## src/rtl/urv_ahb_pkg.sv

```systemverilog
// Shared AHB-Lite encodings, common to the data and instruction-fetch masters.
package urv_ahb_pkg;

  typedef enum logic [1:0] {
    HtransIdle   = 2'b00,
    HtransNonseq = 2'b10
  } htrans_e;

  typedef enum logic [2:0] {
    HsizeByte = 3'b000,
    HsizeHalf = 3'b001,
    HsizeWord = 3'b010
  } hsize_e;

  localparam logic [2:0] HburstSingle = 3'b000;

endpackage

```

## src/rtl/urv_dm_lane_decode.sv

```systemverilog
// Byte-lane enables to AHB transfer size and address offset; flags patterns that
// cannot be expressed as a single naturally aligned transfer.
module urv_dm_lane_decode
  import urv_ahb_pkg::*;
(
  input  logic [3:0] lanes,
  output hsize_e     size,
  output logic [1:0] offset,
  output logic       legal
);

  always_comb begin
    size   = HsizeByte;
    offset = 2'b00;
    legal  = 1'b1;
    case (lanes)
      4'b1111: size = HsizeWord;
      4'b0011: size = HsizeHalf;
      4'b1100: begin
        size   = HsizeHalf;
        offset = 2'b10;
      end
      4'b0001: offset = 2'b00;
      4'b0010: offset = 2'b01;
      4'b0100: offset = 2'b10;
      4'b1000: offset = 2'b11;
      default: legal = 1'b0;
    endcase
  end

endmodule

```

## src/rtl/urv_dm_ahb_bridge.sv

```systemverilog
// Single-outstanding bridge from the CPU data port to an AHB-Lite master.
// Illegal lane patterns complete locally with an error and never reach the bus.
module urv_dm_ahb_bridge
  import urv_ahb_pkg::*;
#(
  parameter logic [3:0] HPROT_VAL = 4'b0001
) (
  input  logic        clk_i,
  input  logic        rst_i,
  input  logic [31:0] dm_addr_i,
  input  logic [31:0] dm_data_s_i,
  input  logic [3:0]  dm_data_select_i,
  input  logic        dm_store_i,
  input  logic        dm_load_i,
  output logic [31:0] dm_data_l_o,
  output logic        dm_load_done_o,
  output logic        dm_store_done_o,
  output logic        dm_ready_o,
  output logic        bus_err_o,
  output logic [31:0] HADDR_O,
  output logic [1:0]  HTRANS_O,
  output logic [2:0]  HSIZE_O,
  output logic [2:0]  HBURST_O,
  output logic [3:0]  HPROT_O,
  output logic        HMASTLOCK_O,
  output logic        HWRITE_O,
  output logic [31:0] HWDATA_O,
  input  logic [31:0] HRDATA_I,
  input  logic        HREADY_I,
  input  logic        HRESP_I
);

  typedef enum logic [1:0] {StIdle, StAddr, StData} state_e;

  state_e      state_q, state_d;
  logic [31:0] addr_q, wdata_q, rdata_q;
  hsize_e      size_q;
  logic        write_q, legal_q;
  logic        load_done_q, store_done_q, err_q;

  hsize_e      dec_size;
  logic [1:0]  dec_offset;
  logic        dec_legal;
  logic        accept, finish, bus_ok;

  urv_dm_lane_decode u_lane_decode (
    .lanes  (dm_data_select_i),
    .size   (dec_size),
    .offset (dec_offset),
    .legal  (dec_legal)
  );

  assign accept = (state_q == StIdle) && (dm_load_i || dm_store_i);
  // An illegal request spends its single ADDR cycle idle on the bus, then completes.
  assign finish = ((state_q == StAddr) && !legal_q) || ((state_q == StData) && HREADY_I);
  assign bus_ok = (state_q == StData) && HREADY_I && !HRESP_I;

  always_ff @(posedge clk_i or posedge rst_i) begin
    if (rst_i) begin
      state_q <= StIdle;
    end else begin
      state_q <= state_d;
    end
  end

  always_comb begin
    state_d = state_q;
    case (state_q)
      StIdle: if (dm_load_i || dm_store_i) state_d = StAddr;
      StAddr: begin
        if (!legal_q) begin
          state_d = StIdle;
        end else if (HREADY_I) begin
          state_d = StData;
        end
      end
      StData: if (HREADY_I) state_d = StIdle;
      default: state_d = StIdle;
    endcase
  end

  always_comb begin
    dm_ready_o = (state_q == StIdle);
    HTRANS_O   = HtransIdle;
    if ((state_q == StAddr) && legal_q) begin
      HTRANS_O = HtransNonseq;
    end
  end

  always_ff @(posedge clk_i or posedge rst_i) begin
    if (rst_i) begin
      addr_q       <= 32'h0;
      wdata_q      <= 32'h0;
      rdata_q      <= 32'h0;
      size_q       <= HsizeByte;
      write_q      <= 1'b0;
      legal_q      <= 1'b0;
      load_done_q  <= 1'b0;
      store_done_q <= 1'b0;
      err_q        <= 1'b0;
    end else begin
      if (accept) begin
        addr_q  <= (dm_addr_i & ~32'h3) | {30'b0, dec_offset};
        wdata_q <= dm_data_s_i;
        size_q  <= dec_size;
        write_q <= dm_store_i;
        legal_q <= dec_legal;
      end
      if (bus_ok && !write_q) begin
        rdata_q <= HRDATA_I;
      end
      load_done_q  <= finish && !write_q;
      store_done_q <= finish && write_q;
      err_q        <= finish && !bus_ok;
    end
  end

  assign dm_data_l_o     = rdata_q;
  assign dm_load_done_o  = load_done_q;
  assign dm_store_done_o = store_done_q;
  assign bus_err_o       = err_q;

  assign HADDR_O     = addr_q;
  assign HSIZE_O     = size_q;
  assign HWRITE_O    = write_q;
  assign HWDATA_O    = wdata_q;
  assign HBURST_O    = HburstSingle;
  assign HPROT_O     = HPROT_VAL;
  assign HMASTLOCK_O = 1'b0;

endmodule

```

## config.mk

```make
export PLATFORM = asap7
export DESIGN_NAME = urv_dm_ahb_bridge
export DESIGN_NICKNAME = d
export VERILOG_FILES = /design/src/rtl/urv_ahb_pkg.sv /design/src/rtl/urv_dm_lane_decode.sv /design/src/rtl/urv_dm_ahb_bridge.sv
export SDC_FILE = /design/constraint.sdc
export NUM_CORES = 1
export LEC_CHECK = 0
export BUFFER_PORTS_ARGS = -buffer_cell BUFx2_ASAP7_75t_R
export CAP_MARGIN = 30
export CORE_MARGIN = 1
export CORE_UTILIZATION = 45
export CORNER = TC
export DETAILED_ROUTE_END_ITERATION = 16
export PLACE_DENSITY = 0.89
export SETUP_SLACK_MARGIN = 10.0
export SYNTH_ARGS = -nofsm -noshare
export SYNTH_HDL_FRONTEND = slang
export SYNTH_SLANG_ARGS = --single-unit
```

## constraint.sdc

```tcl
# times in ps, capacitances in fF
create_clock -name clk_i -period 320 [get_ports clk_i]
set_input_delay 48 -clock clk_i [delete_from_list [all_inputs] [get_ports clk_i]]
set_output_delay 48 -clock clk_i [all_outputs]
set_load 0.5 [all_outputs]
```

==> results of run 1 <==
## cells in the mapped netlist
cell	count
BUFx12f	3
BUFx6f	3
OR4x1	1
NAND2x1	33
OAI21x1	2
TIELOx1	1
XNOR2x2	1
TIEHIx1	1
OA21x2	98
OR5x1	1
BUFx4f	3
AND2x4	1
BUFx2	17
AO21x1	6
OR3x1	2
AOI21x1	3
AND2x2	1
AND4x1	2
OR2x2	62
INVx3	1
INVx2	2
BUFx3	5
AND3x1	6
NOR2x1	3
DFFASRHQNx1	105
INVx1	104
## cell type report
class	instances	area share (%)
tap	90	2.80
tie	115	5.37
multi-input combinational	222	22.6
sequential	105	42.5
clock buffer	11	1.38
timing repair buffer	250	19.8
inverter	107	5.09
clock inverter	5	0.482
## path summary, 6_finish.rpt
| kind | start | to | slack (ps) | cells past startpoint |
|---|---|---|---|---|
| setup / recovery | state_q[0] | dm_data_l_o[15] | 54 | 5 |
| hold / removal | dm_data_select_i[2] | HADDR_O[0] | 5 | 3 |
| setup reg to reg | state_q[0] | dm_data_l_o[15] | 54 | 5 |
| hold reg to reg | HADDR_O[0] | HADDR_O[0] | 56 | 1 |
| max in group asynchronous | rst_i | HADDR_O[14] | 208 | 4 |
| min in group asynchronous | rst_i | dm_data_l_o[22] | 11 | 3 |
## metrics by stage
step | area [µm²] | power (W)
finish | 93.7 | 0.00179
global route | 93.7 | 0.00187
CTS | 93.6 | 0.00180
detailed placement | 89.4 | 0.00159
global placement | 89.4 | 0.00157
floorplan | 74.0 | 0.00132
## registers in the layout (all words and copies together) (netlist names)
name and cells:
dm_data_l_o 32, HWRITE_O 1, HSIZE_O 2, HADDR_O 32, bus_err_o 1, dm_load_done_o 1
legal_q 1, HWDATA_O 32, state_q 2, dm_store_done_o 1
## power breakdown
part           switching [W]  leakage [nW]  internal (W)  total [W]
clock network       0.000131          2.16     0.0000829   0.000214
registers          0.0000828          19.8      0.000662   0.000745
logic               0.000353          44.3      0.000483   0.000836
## per-layer routing
| layer | GRT usage, % | vias to the layer above |
|---|---|---|
| M1 | - | 1961 |
| M2 | 20.7 | 2741 |
| M7 | 0 | - |
| M3 | 15.4 | 416 |
| M4 | 5.68 | 103 |
| M5 | 3.71 | 0 |
| M6 | 0 | 0 |
## logic make-up (layout without fill, tap and decap cells)
| group | count (synthesis) | count (layout) | synth area share (%) |
|---|---|---|---|
| buf+inv | 138 | 373 | 11.6 |
| simple gates | 112 | 112 | 14.4 |
| compound gates | 109 | 109 | 16.1 |
| flops | 105 | 105 | 57.6 |
| other cells | 2 | 115 | 0.127 |
| xor+xnor | 1 | 1 | 0.232 |
## critical path, delay by kind of cell (launching register included)
kind                   cells  cell delay (ps)
AOI/OAI and AO/OA          1               25
buffers and inverters      2               60
DFF                        1               76
and+or+nand+nor            2               75
## timing repair
item                      4_1_cts  5_1_grt
hold buffers                   34        2
hold endpoints to repair       44        2
setup buffers                   0        0
==> flow_metrics.py, run 1 <==
metrics = {
    "run_status": {
        "status": "completed",
    },
    "layout": {
        "seq_area_um2": 39.8,
        "final_util_pct": 62.7,
        "drive_gt1_share_pct": 53.1,
        "final_common_cell": "BUFx2",
        "multi_input_area_um2": 21.2,
        "syn2layout_area_growth_pct": 35.7,
        "nets": 916,
        "diodes": 0,
        "final_cell_mix": "BUFx2 (243), TIEHIx1 (106), DFFASRHQNx1 (105)",
        "fillers": 753,
        "final_cells": 905,
    },
    "global_routing": {
        "grt_max_degree": 65,
        "grt_usage_pct": 9.08,
        "grt_pass1_wl_mm": 2.42,
        "grt_pass1_vias": 4960,
        "grt_overflow_total": 0,
    },
    "die": {
        "start_util_pct": 46.2,
        "row_count": 45,
        "die_area_um2": 207,
        "die_x_um": 14.4,
        "ios": 220,
        "core-area_um2": 150,
        "die_h_um": 14.4,
    },
    "sta": {
        "relSlewSlack_pct": 64.8,
        "tns_ps": 0,
        "fin_crit_sh_pct": 83.2,
        "timing.hold.ws_ps": 4.79,
        "finalHoldViolations": 0,
        "fin_crit_ps": 266,
        "finClkSkew_ps": 4.31,
        "max_freq_ghz": 3.76,
        "final-setup-viol-count": 0,
        "tightest_slew_ps": 113,
        "slew_violations": 0,
        "rsz0062_at_grt": "false",
        "worst_slack_ps": 53.9,
    },
    "critical_path": {
        "worst_setup_path_start_kind": "register",
        "cp.arrival_ps": 315,
        "endpoint_kind": "register",
        "cpMaxStageDelayCell": "DFFASRHQNx1",
        "crit_chain": "INVx2 -> OR5x1 -> BUFx6f -> NAND2x1 -> OA21x2",
        "crit_type": "register to register",
        "slowest_delay_ps": 76,
        "cp.required_ps": 369,
        "cp_max_fo": 64,
    },
    "clock_tree": {
        "cts_root_buf": "BUFx4",
        "ctsLongestPathBuffers": 2,
        "clkTransAtPathRegs_ps": 30,
        "cts_tree": "built",
        "cts.repair.resized": 0,
        "cts_sinks": 105,
        "h-tree-depth": 3,
        "clk_latency_ps": 66,
        "cts_made_buffers": 9,
    },
    "place": {
        "portBuffers": 207,
        "gp_congestion": 0.562,
        "hpwl_mm": 1.15,
        "pre_cts_ws_ps": 63.5,
        "post-place-cells": 853,
    },
    "yosys": {
        "mappedNetlistArea_um2": 69.1,
        "ys_seq_area_share_pct": 57.6,
        "synth_top_cell_by_area": "DFFASRHQNx1",
        "avgSynthCellArea_um2": 0.148,
        "synth.area.top_cells": "DFFASRHQNx1 (58%), OA21x2 (14%), OR2x2 (7.9%)",
        "synth_seq_cells": 105,
        "yosys_warnings": 1,
        "ys_types": 26,
        "yosysTopAreaCellShare_pct": 57.6,
        "syn_inst": 467,
    },
    "pwr": {
        "worst_ir_drop_vdd_v": 0.00402,
        "cellLeakagePower_nw": 66.2,
        "powerDensity_mw_per_mm2": 19100,
    },
    "routing": {
        "postRouteWirelength_mm": 1.54,
        "drcViolationCount": 0,
        "vias": 5221,
        "top_layer": "M5",
        "dr_wl_m4_um": 254,
        "wl_m3_um": 644,
        "antenna_left": 0,
        "wl_m2_um": 553,
        "drt-pass1-iter-count": 4,
        "post_drt_wl_per_cell_um": 1.70,
        "drt_iter0_drc": 172,
        "vias_per_cell": 5.77,
    },
    "flow_run": {
        "maxCapViolCount": 0,
    },
    "min_path": {
        "holdCritPathClass": "input pin to register",
    },
}
Power figures use the tool's default switching activity.
==> inputs of run 2 (changes only) <==
CORE_UTILIZATION = 50   (was 45)
PLACE_DENSITY = 0.93   (was 0.89)
clock period = 271 ps   (was 320 ps; I/O delays follow)
==> run 2 against run 1 <==
Non-clock buffer count increased by 7. Register-to-register slack got worse by 43 ps. Cell count increased by 0.33%. Die area decreased by 8.6%. Cell area increased by 1.1%. Routed wire length increased by 2.0%. Clock power increased by 19%. Count of clock-buffer cells in the layout increased by 2. First-iteration DRC count decreased by 30%. Sequential cell count unchanged. Maximum frequency increased by 2.1%. Largest cell class unchanged.
==> flow_metrics.py, run 2 (synthesis results as in run 1) <==
metrics = {
    "run_status": {
        "status": "completed",
    },
    "routing": {
        "wl_m2_um": 515,
        "drt-pass1-iter-count": 4,
        "drcViolationCount": 0,
        "vias_per_cell": 5.81,
        "postRouteWirelength_mm": 1.57,
        "top_layer": "M6",
        "antenna_left": 0,
        "dr_wl_m4_um": 244,
        "wl_m3_um": 735,
        "vias": 5279,
        "post_drt_wl_per_cell_um": 1.73,
        "drt_iter0_drc": 121,
    },
    "sta": {
        "worst_slack_ps": 10.5,
        "slew_violations": 0,
        "tightest_slew_ps": 118,
        "finClkSkew_ps": 3.92,
        "max_freq_ghz": 3.84,
        "fin_crit_sh_pct": 96.1,
        "relSlewSlack_pct": 63.2,
        "finalHoldViolations": 0,
        "rsz0062_at_grt": "true",
        "tns_ps": 0,
        "final-setup-viol-count": 0,
        "fin_crit_ps": 261,
    },
    "place": {
        "pre_cts_ws_ps": 24.3,
        "portBuffers": 207,
        "hpwl_mm": 1.17,
        "gp_congestion": 0.572,
        "placed_area_um2": 89.9,
    },
    "critical_path": {
        "cp.required_ps": 320,
        "crit_family": "simple AND/OR/NAND/NOR gates",
        "crit_chain": "INVx2 -> OR5x1 -> BUFx12 -> NAND2x1 -> OA21x2",
        "worst_setup_path_start_kind": "register",
        "endpoint_kind": "register",
        "cp.arrival_ps": 310,
        "cp_num_buf_inv": 2,
        "crit_type": "register to register",
        "cpMaxStageDelayCell": "DFFASRHQNx1",
        "slowest_delay_ps": 76,
        "cp_max_fo": 32,
    },
    "global_routing": {
        "grt_max_degree": 65,
        "grt_pass1_wl_mm": 2.50,
        "grt_overflow_total": 0,
        "grt_usage_pct": 10.1,
        "grt_pass1_vias": 5176,
    },
    "clock_tree": {
        "clk_latency_ps": 64,
        "ctsLongestPathBuffers": 2,
        "cts_tree": "built",
        "h-tree-depth": 3,
        "cts_sinks": 105,
        "cts_made_buffers": 9,
        "cts_root_buf": "BUFx4",
        "clkTransAtPathRegs_ps": 29,
    },
    "layout": {
        "multi_input_area_um2": 21.3,
        "fillers": 677,
        "final_common_cell": "BUFx2",
        "final_area_um2": 94.7,
        "seq_area_um2": 39.8,
        "nets": 923,
        "final_cell_mix": "BUFx2 (245), TIEHIx1 (106), DFFASRHQNx1 (105)",
        "drive_gt1_share_pct": 53.6,
        "syn2layout_area_growth_pct": 37.1,
        "diodes": 0,
    },
    "pwr": {
        "worst_ir_drop_vdd_v": 0.00740,
        "power_frac_comb_pct": 47.1,
        "power.switching_w": 0.000669,
        "powerDensity_mw_per_mm2": 22700,
        "cellLeakagePower_nw": 68.0,
        "switching_share_pct": 31.2,
        "p_seq_share_pct": 41.0,
        "clockPowerShare_pct": 11.8,
        "p_int_w": 0.00148,
    },
    "die": {
        "core-area_um2": 136,
        "ios": 220,
        "die_h_um": 13.8,
        "die_area_um2": 189,
        "row_count": 43,
        "start_util_pct": 50.8,
        "die_x_um": 13.8,
    },
    "min_path": {
        "holdCritPathClass": "input pin to register",
    },
    "flow_run": {
        "maxCapViolCount": 0,
    },
}
run 2: layout make-up:
| cell class | instances | area share [%] |
|---|---|---|
| clock buffers | 13 | 1.63 |
| clock inverters | 3 | 0.277 |
| inverters | 107 | 5.03 |
| multi-input cells | 222 | 22.5 |
| flip-flops and latches | 105 | 42.0 |
| well taps | 86 | 2.65 |
| tie cells | 115 | 5.31 |
| repair buffers | 257 | 20.6 |
run 2: path summary, 6_finish.rpt:
kind                                startpoint         endpoint  slack [ps]  cells past startpoint
setup / recovery                    state_q[0]   dm_data_l_o[8]          10                      5
hold / removal             dm_data_select_i[0]       HADDR_O[0]           4                      3
setup reg to reg                    state_q[0]   dm_data_l_o[8]          10                      5
hold reg to reg                     HADDR_O[0]       HADDR_O[0]          56                      1
max in group asynchronous                rst_i     HWDATA_O[16]         165                      4
min in group asynchronous                rst_i  dm_data_l_o[22]          11                      3
run 2: power by group through the flow:
stage	clock network, W	logic [W]	registers (W)
final	0.000254	0.00101	0.000881
after detailed placement	0	0.000993	0.000896
after global routing	0.000273	0.00107	0.000892
after floorplan	0	0.000679	0.000884
after global placement	0	0.000983	0.000888
after CTS	0.000257	0.00101	0.000880
run 2: through the flow:
stage | instances | util, % | hold slack [ps] | power, W
2_1_floorplan | 580 | - | 48.5 | 0.00156
3_3_place_gp | 853 | 66.1 | 57.7 | 0.00187
3_5_place_dp | 853 | 66.1 | 57.2 | 0.00189
4_1_cts | 906 | 69.4 | 0.924 | 0.00214
5_1_grt | 908 | 69.6 | 0.416 | 0.00223
6_report | 908 | 69.6 | 4.40 | 0.00215
run 2: per-layer routing:
layer / vias to the layer above / track usage (%)
M1: 1975 / -
M4: 101 / 6.09
M6: 0 / 0
M5: 2 / 3.44
M2: 2762 / 20.7
M3: 439 / 19.9
M7: - / 0
run 2: worst min-delay path: cells and delay by family:
| kind | cells | cell delay [ps] |
|---|---|---|
| compound gates | 1 | 7 |
| buf+inv | 1 | 20 |
| simple gates | 1 | 19 |
run 2: timing repair:
item	4_1_cts	5_1_grt
setup endpoints to repair	0	13
setup buffers	0	0
resized for setup	0	3
hold buffers	37	1
endpoints found under the hold margin	59	1
==> inputs of run 3 (changes only) <==
CTS_CLUSTER_DIAMETER = 15   (was not set)
SYNTH_HIERARCHICAL = 1   (was not set)
SYNTH_MINIMUM_KEEP_SIZE = 0   (was not set)
==> run 3 against run 2 <==
Area after synthesis is 1.3% higher. Synthesized cell count is 2.1% higher. Cell area is 5.3% higher. Worst hold slack better by 4.0 ps. Setup slack better by 2.1 ps. Register-to-register slack better by 2 ps. Utilization is 3.4 points higher. Via count is 5.2% higher. Non-clock buffer count is 62 higher. Global-route usage is 0.38 points higher. Power is 5.4% higher. Largest power group unchanged.
==> flow_metrics.py, run 3 <==
metrics = {
    "critical_path": {
        "cp_num_buf_inv": 2,
        "cp.arrival_ps": 307,
        "r2r_start": "HWRITE_O",
        "reg2regPathDepth": 5,
        "r2r_setup_slack_ps": 13,
        "endpoint_kind": "register",
        "cp.required_ps": 320,
        "r2r_end": "dm_data_l_o[8]",
        "slowest_delay_ps": 79,
        "crit_type": "register to register",
        "crit_chain": "INVx4 -> OR5x1 -> BUFx6f -> NAND2x1 -> OA21x2",
        "crit_family": "flip-flops",
        "cpMaxStageDelayCell": "DFFASRHQNx1",
        "worst_setup_path_start_kind": "register",
        "cp_max_fo": 41,
        "crit_path_start": "HWRITE_O",
    },
    "pwr": {
        "cellLeakagePower_nw": 69.1,
        "worst_ir_drop_vdd_v": 0.00883,
        "powerDensity_mw_per_mm2": 22700,
    },
    "routing": {
        "drt_iter0_drc": 232,
        "postRouteWirelength_mm": 1.62,
        "wl_m2_um": 522,
        "post_drt_wl_per_cell_um": 1.66,
        "vias_per_cell": 5.68,
        "dr_wl_m4_um": 212,
        "drcViolationCount": 0,
        "antenna_left": 0,
        "vias": 5552,
        "drt-pass1-iter-count": 3,
        "wl_m3_um": 770,
    },
    "sta": {
        "rsz0062_at_grt": "false",
        "tightest_slew_ps": 81.9,
        "slew_violations": 0,
        "max_freq_ghz": 3.87,
        "fin_crit_ps": 258,
        "final-setup-viol-count": 0,
        "finClkSkew_ps": 5.64,
        "fin_crit_sh_pct": 95.3,
        "relSlewSlack_pct": 74.4,
        "finalHoldViolations": 0,
        "tns_ps": 0,
    },
    "layout": {
        "final_common_cell": "BUFx2",
        "syn2layout_area_growth_pct": 42.6,
        "final_util_pct": 73.0,
        "diodes": 0,
        "drive_gt1_share_pct": 49.9,
        "nets": 994,
        "final_cell_mix": "BUFx2 (311), INVx1 (108), TIEHIx1 (107)",
        "final_cells": 978,
        "final_area_um2": 99.8,
    },
    "yosys": {
        "mappedNetlistArea_um2": 70.0,
        "avgSynthCellArea_um2": 0.147,
        "synth_seq_cells": 106,
        "ys_types": 25,
        "synthArstFlopShare_pct": 100,
        "synth_flop_cell": "DFFASRHQNx1",
        "yosysTopAreaCellShare_pct": 57.4,
        "synth_top_cell_by_area": "DFFASRHQNx1",
        "yosys_warnings": 33,
        "syn_inst": 477,
        "synth_most_common_cell": "INVx1",
        "ys_seq_area_share_pct": 57.4,
        "yosys-top-cells-count": "INVx1 (109), DFFASRHQNx1 (106), OA21x2 (103), NAND2x1 (100), BUFx2 (17)",
        "synth.area.top_cells": "DFFASRHQNx1 (57%), OA21x2 (15%), NAND2x1 (13%)",
    },
    "global_routing": {
        "grt_usage_pct": 10.5,
        "grt_pass1_vias": 5458,
        "grt_pass1_wl_mm": 2.60,
        "grt_max_degree": 65,
        "grt_overflow_total": 0,
    },
    "clock_tree": {
        "cts_made_buffers": 9,
        "cts_tree": "built",
        "cts_root_buf": "BUFx4",
        "clkTransAtPathRegs_ps": 30,
        "h-tree-depth": 3,
        "ctsLongestPathBuffers": 2,
        "cts_sinks": 106,
        "clk_latency_ps": 67,
    },
    "die": {
        "die_h_um": 13.8,
        "die_area_um2": 191,
        "core-area_um2": 137,
        "ios": 220,
        "row_count": 43,
        "start_util_pct": 51.2,
        "die_x_um": 13.8,
    },
    "place": {
        "post-place-cells": 861,
        "gp_congestion": 0.565,
        "hpwl_mm": 1.12,
        "portBuffers": 208,
        "placed_area_um2": 90.6,
    },
    "min_path": {
        "hold_path_end": "HADDR_O[3]",
        "min_from": "dm_addr_i[3]",
        "holdPathStages": 3,
        "holdCritPathClass": "input pin to register",
    },
    "run_status": {
        "status": "completed",
    },
    "flow_run": {
        "maxCapViolCount": 0,
    },
}
-- run 3: cell types whose count changed after synthesis, moves of 3 or more --
cell / delta
INVx1: +5
OR2x2: -61
BUFx3: +3
NAND2x1: +67
OA21x2: +5
-- run 3: metrics by stage --
step           hold WS, ps  power, W  worst slack (ps)
2_1_floorplan         37.0   0.00166              38.6
3_3_place_gp          55.3   0.00197              31.8
3_5_place_dp          55.2   0.00198              27.2
4_1_cts              0.141   0.00225              20.3
5_1_grt               3.91   0.00235              10.1
6_report              8.38   0.00226              12.6
-- run 3: area by class of cell --
| class | instances | area (µm²) |
|---|---|---|
| tie | 116 | 5.07 |
| fill | 588 | 36.9 |
| multi-input combinational | 226 | 21.6 |
| tap | 86 | 2.51 |
| sequential | 106 | 40.2 |
| clock inverter | 1 | 0.0729 |
| clock buffer | 14 | 1.65 |
| timing repair buffer | 319 | 23.8 |
| inverter | 110 | 4.88 |
-- run 3: cells by family after synthesis --
kind of cell	Yosys count	share of synthesized area (%)
AO/OA/AOI/OAI	110	16.0
XOR/XNOR	1	0.229
buffers and inverters	142	11.5
flip-flops	106	57.4
other	3	0.188
AND/OR/NAND/NOR	115	14.6
-- run 3: power breakdown --
part           switching [W]  leakage [nW]  internal [W]
registers           0.000167          20.0      0.000804
logic               0.000439          47.0      0.000599
clock network       0.000142          2.14      0.000112
-- run 3: worst max-delay path by stage --
stage	end	slack [ps]	depth (start not counted)
floorplan	dm_data_l_o[10]	39	6
global placement	dm_data_l_o[0]	32	5
finish	dm_data_l_o[8]	13	5
global route	HADDR_O[25]	10	6
CTS	HTRANS_O[1]	20	3
detailed placement	dm_data_l_o[1]	27	5
-- run 3: routing by layer --
layer	part of all wire (%)	global-route usage, %
M7	0	0
M6	0	0
M5	7.2	5.53
M4	13	4.43
M3	47	20.4
M2	32	21.7
-- run 3: worst reg2reg max path, delay by kind of cell, from the launching register on --
family	cells	stage delay, ps
simple gates	2	89
buf+inv	2	49
compound gates	1	25
flops	1	79
-- run 3: what timing repair did --
action | in CTS | in global routing
setup buffers | 0 | 1
resized for setup | 0 | 1
hold endpoints to repair | 113 | 2
setup endpoints to repair | 0 | 2
hold buffers | 99 | 2
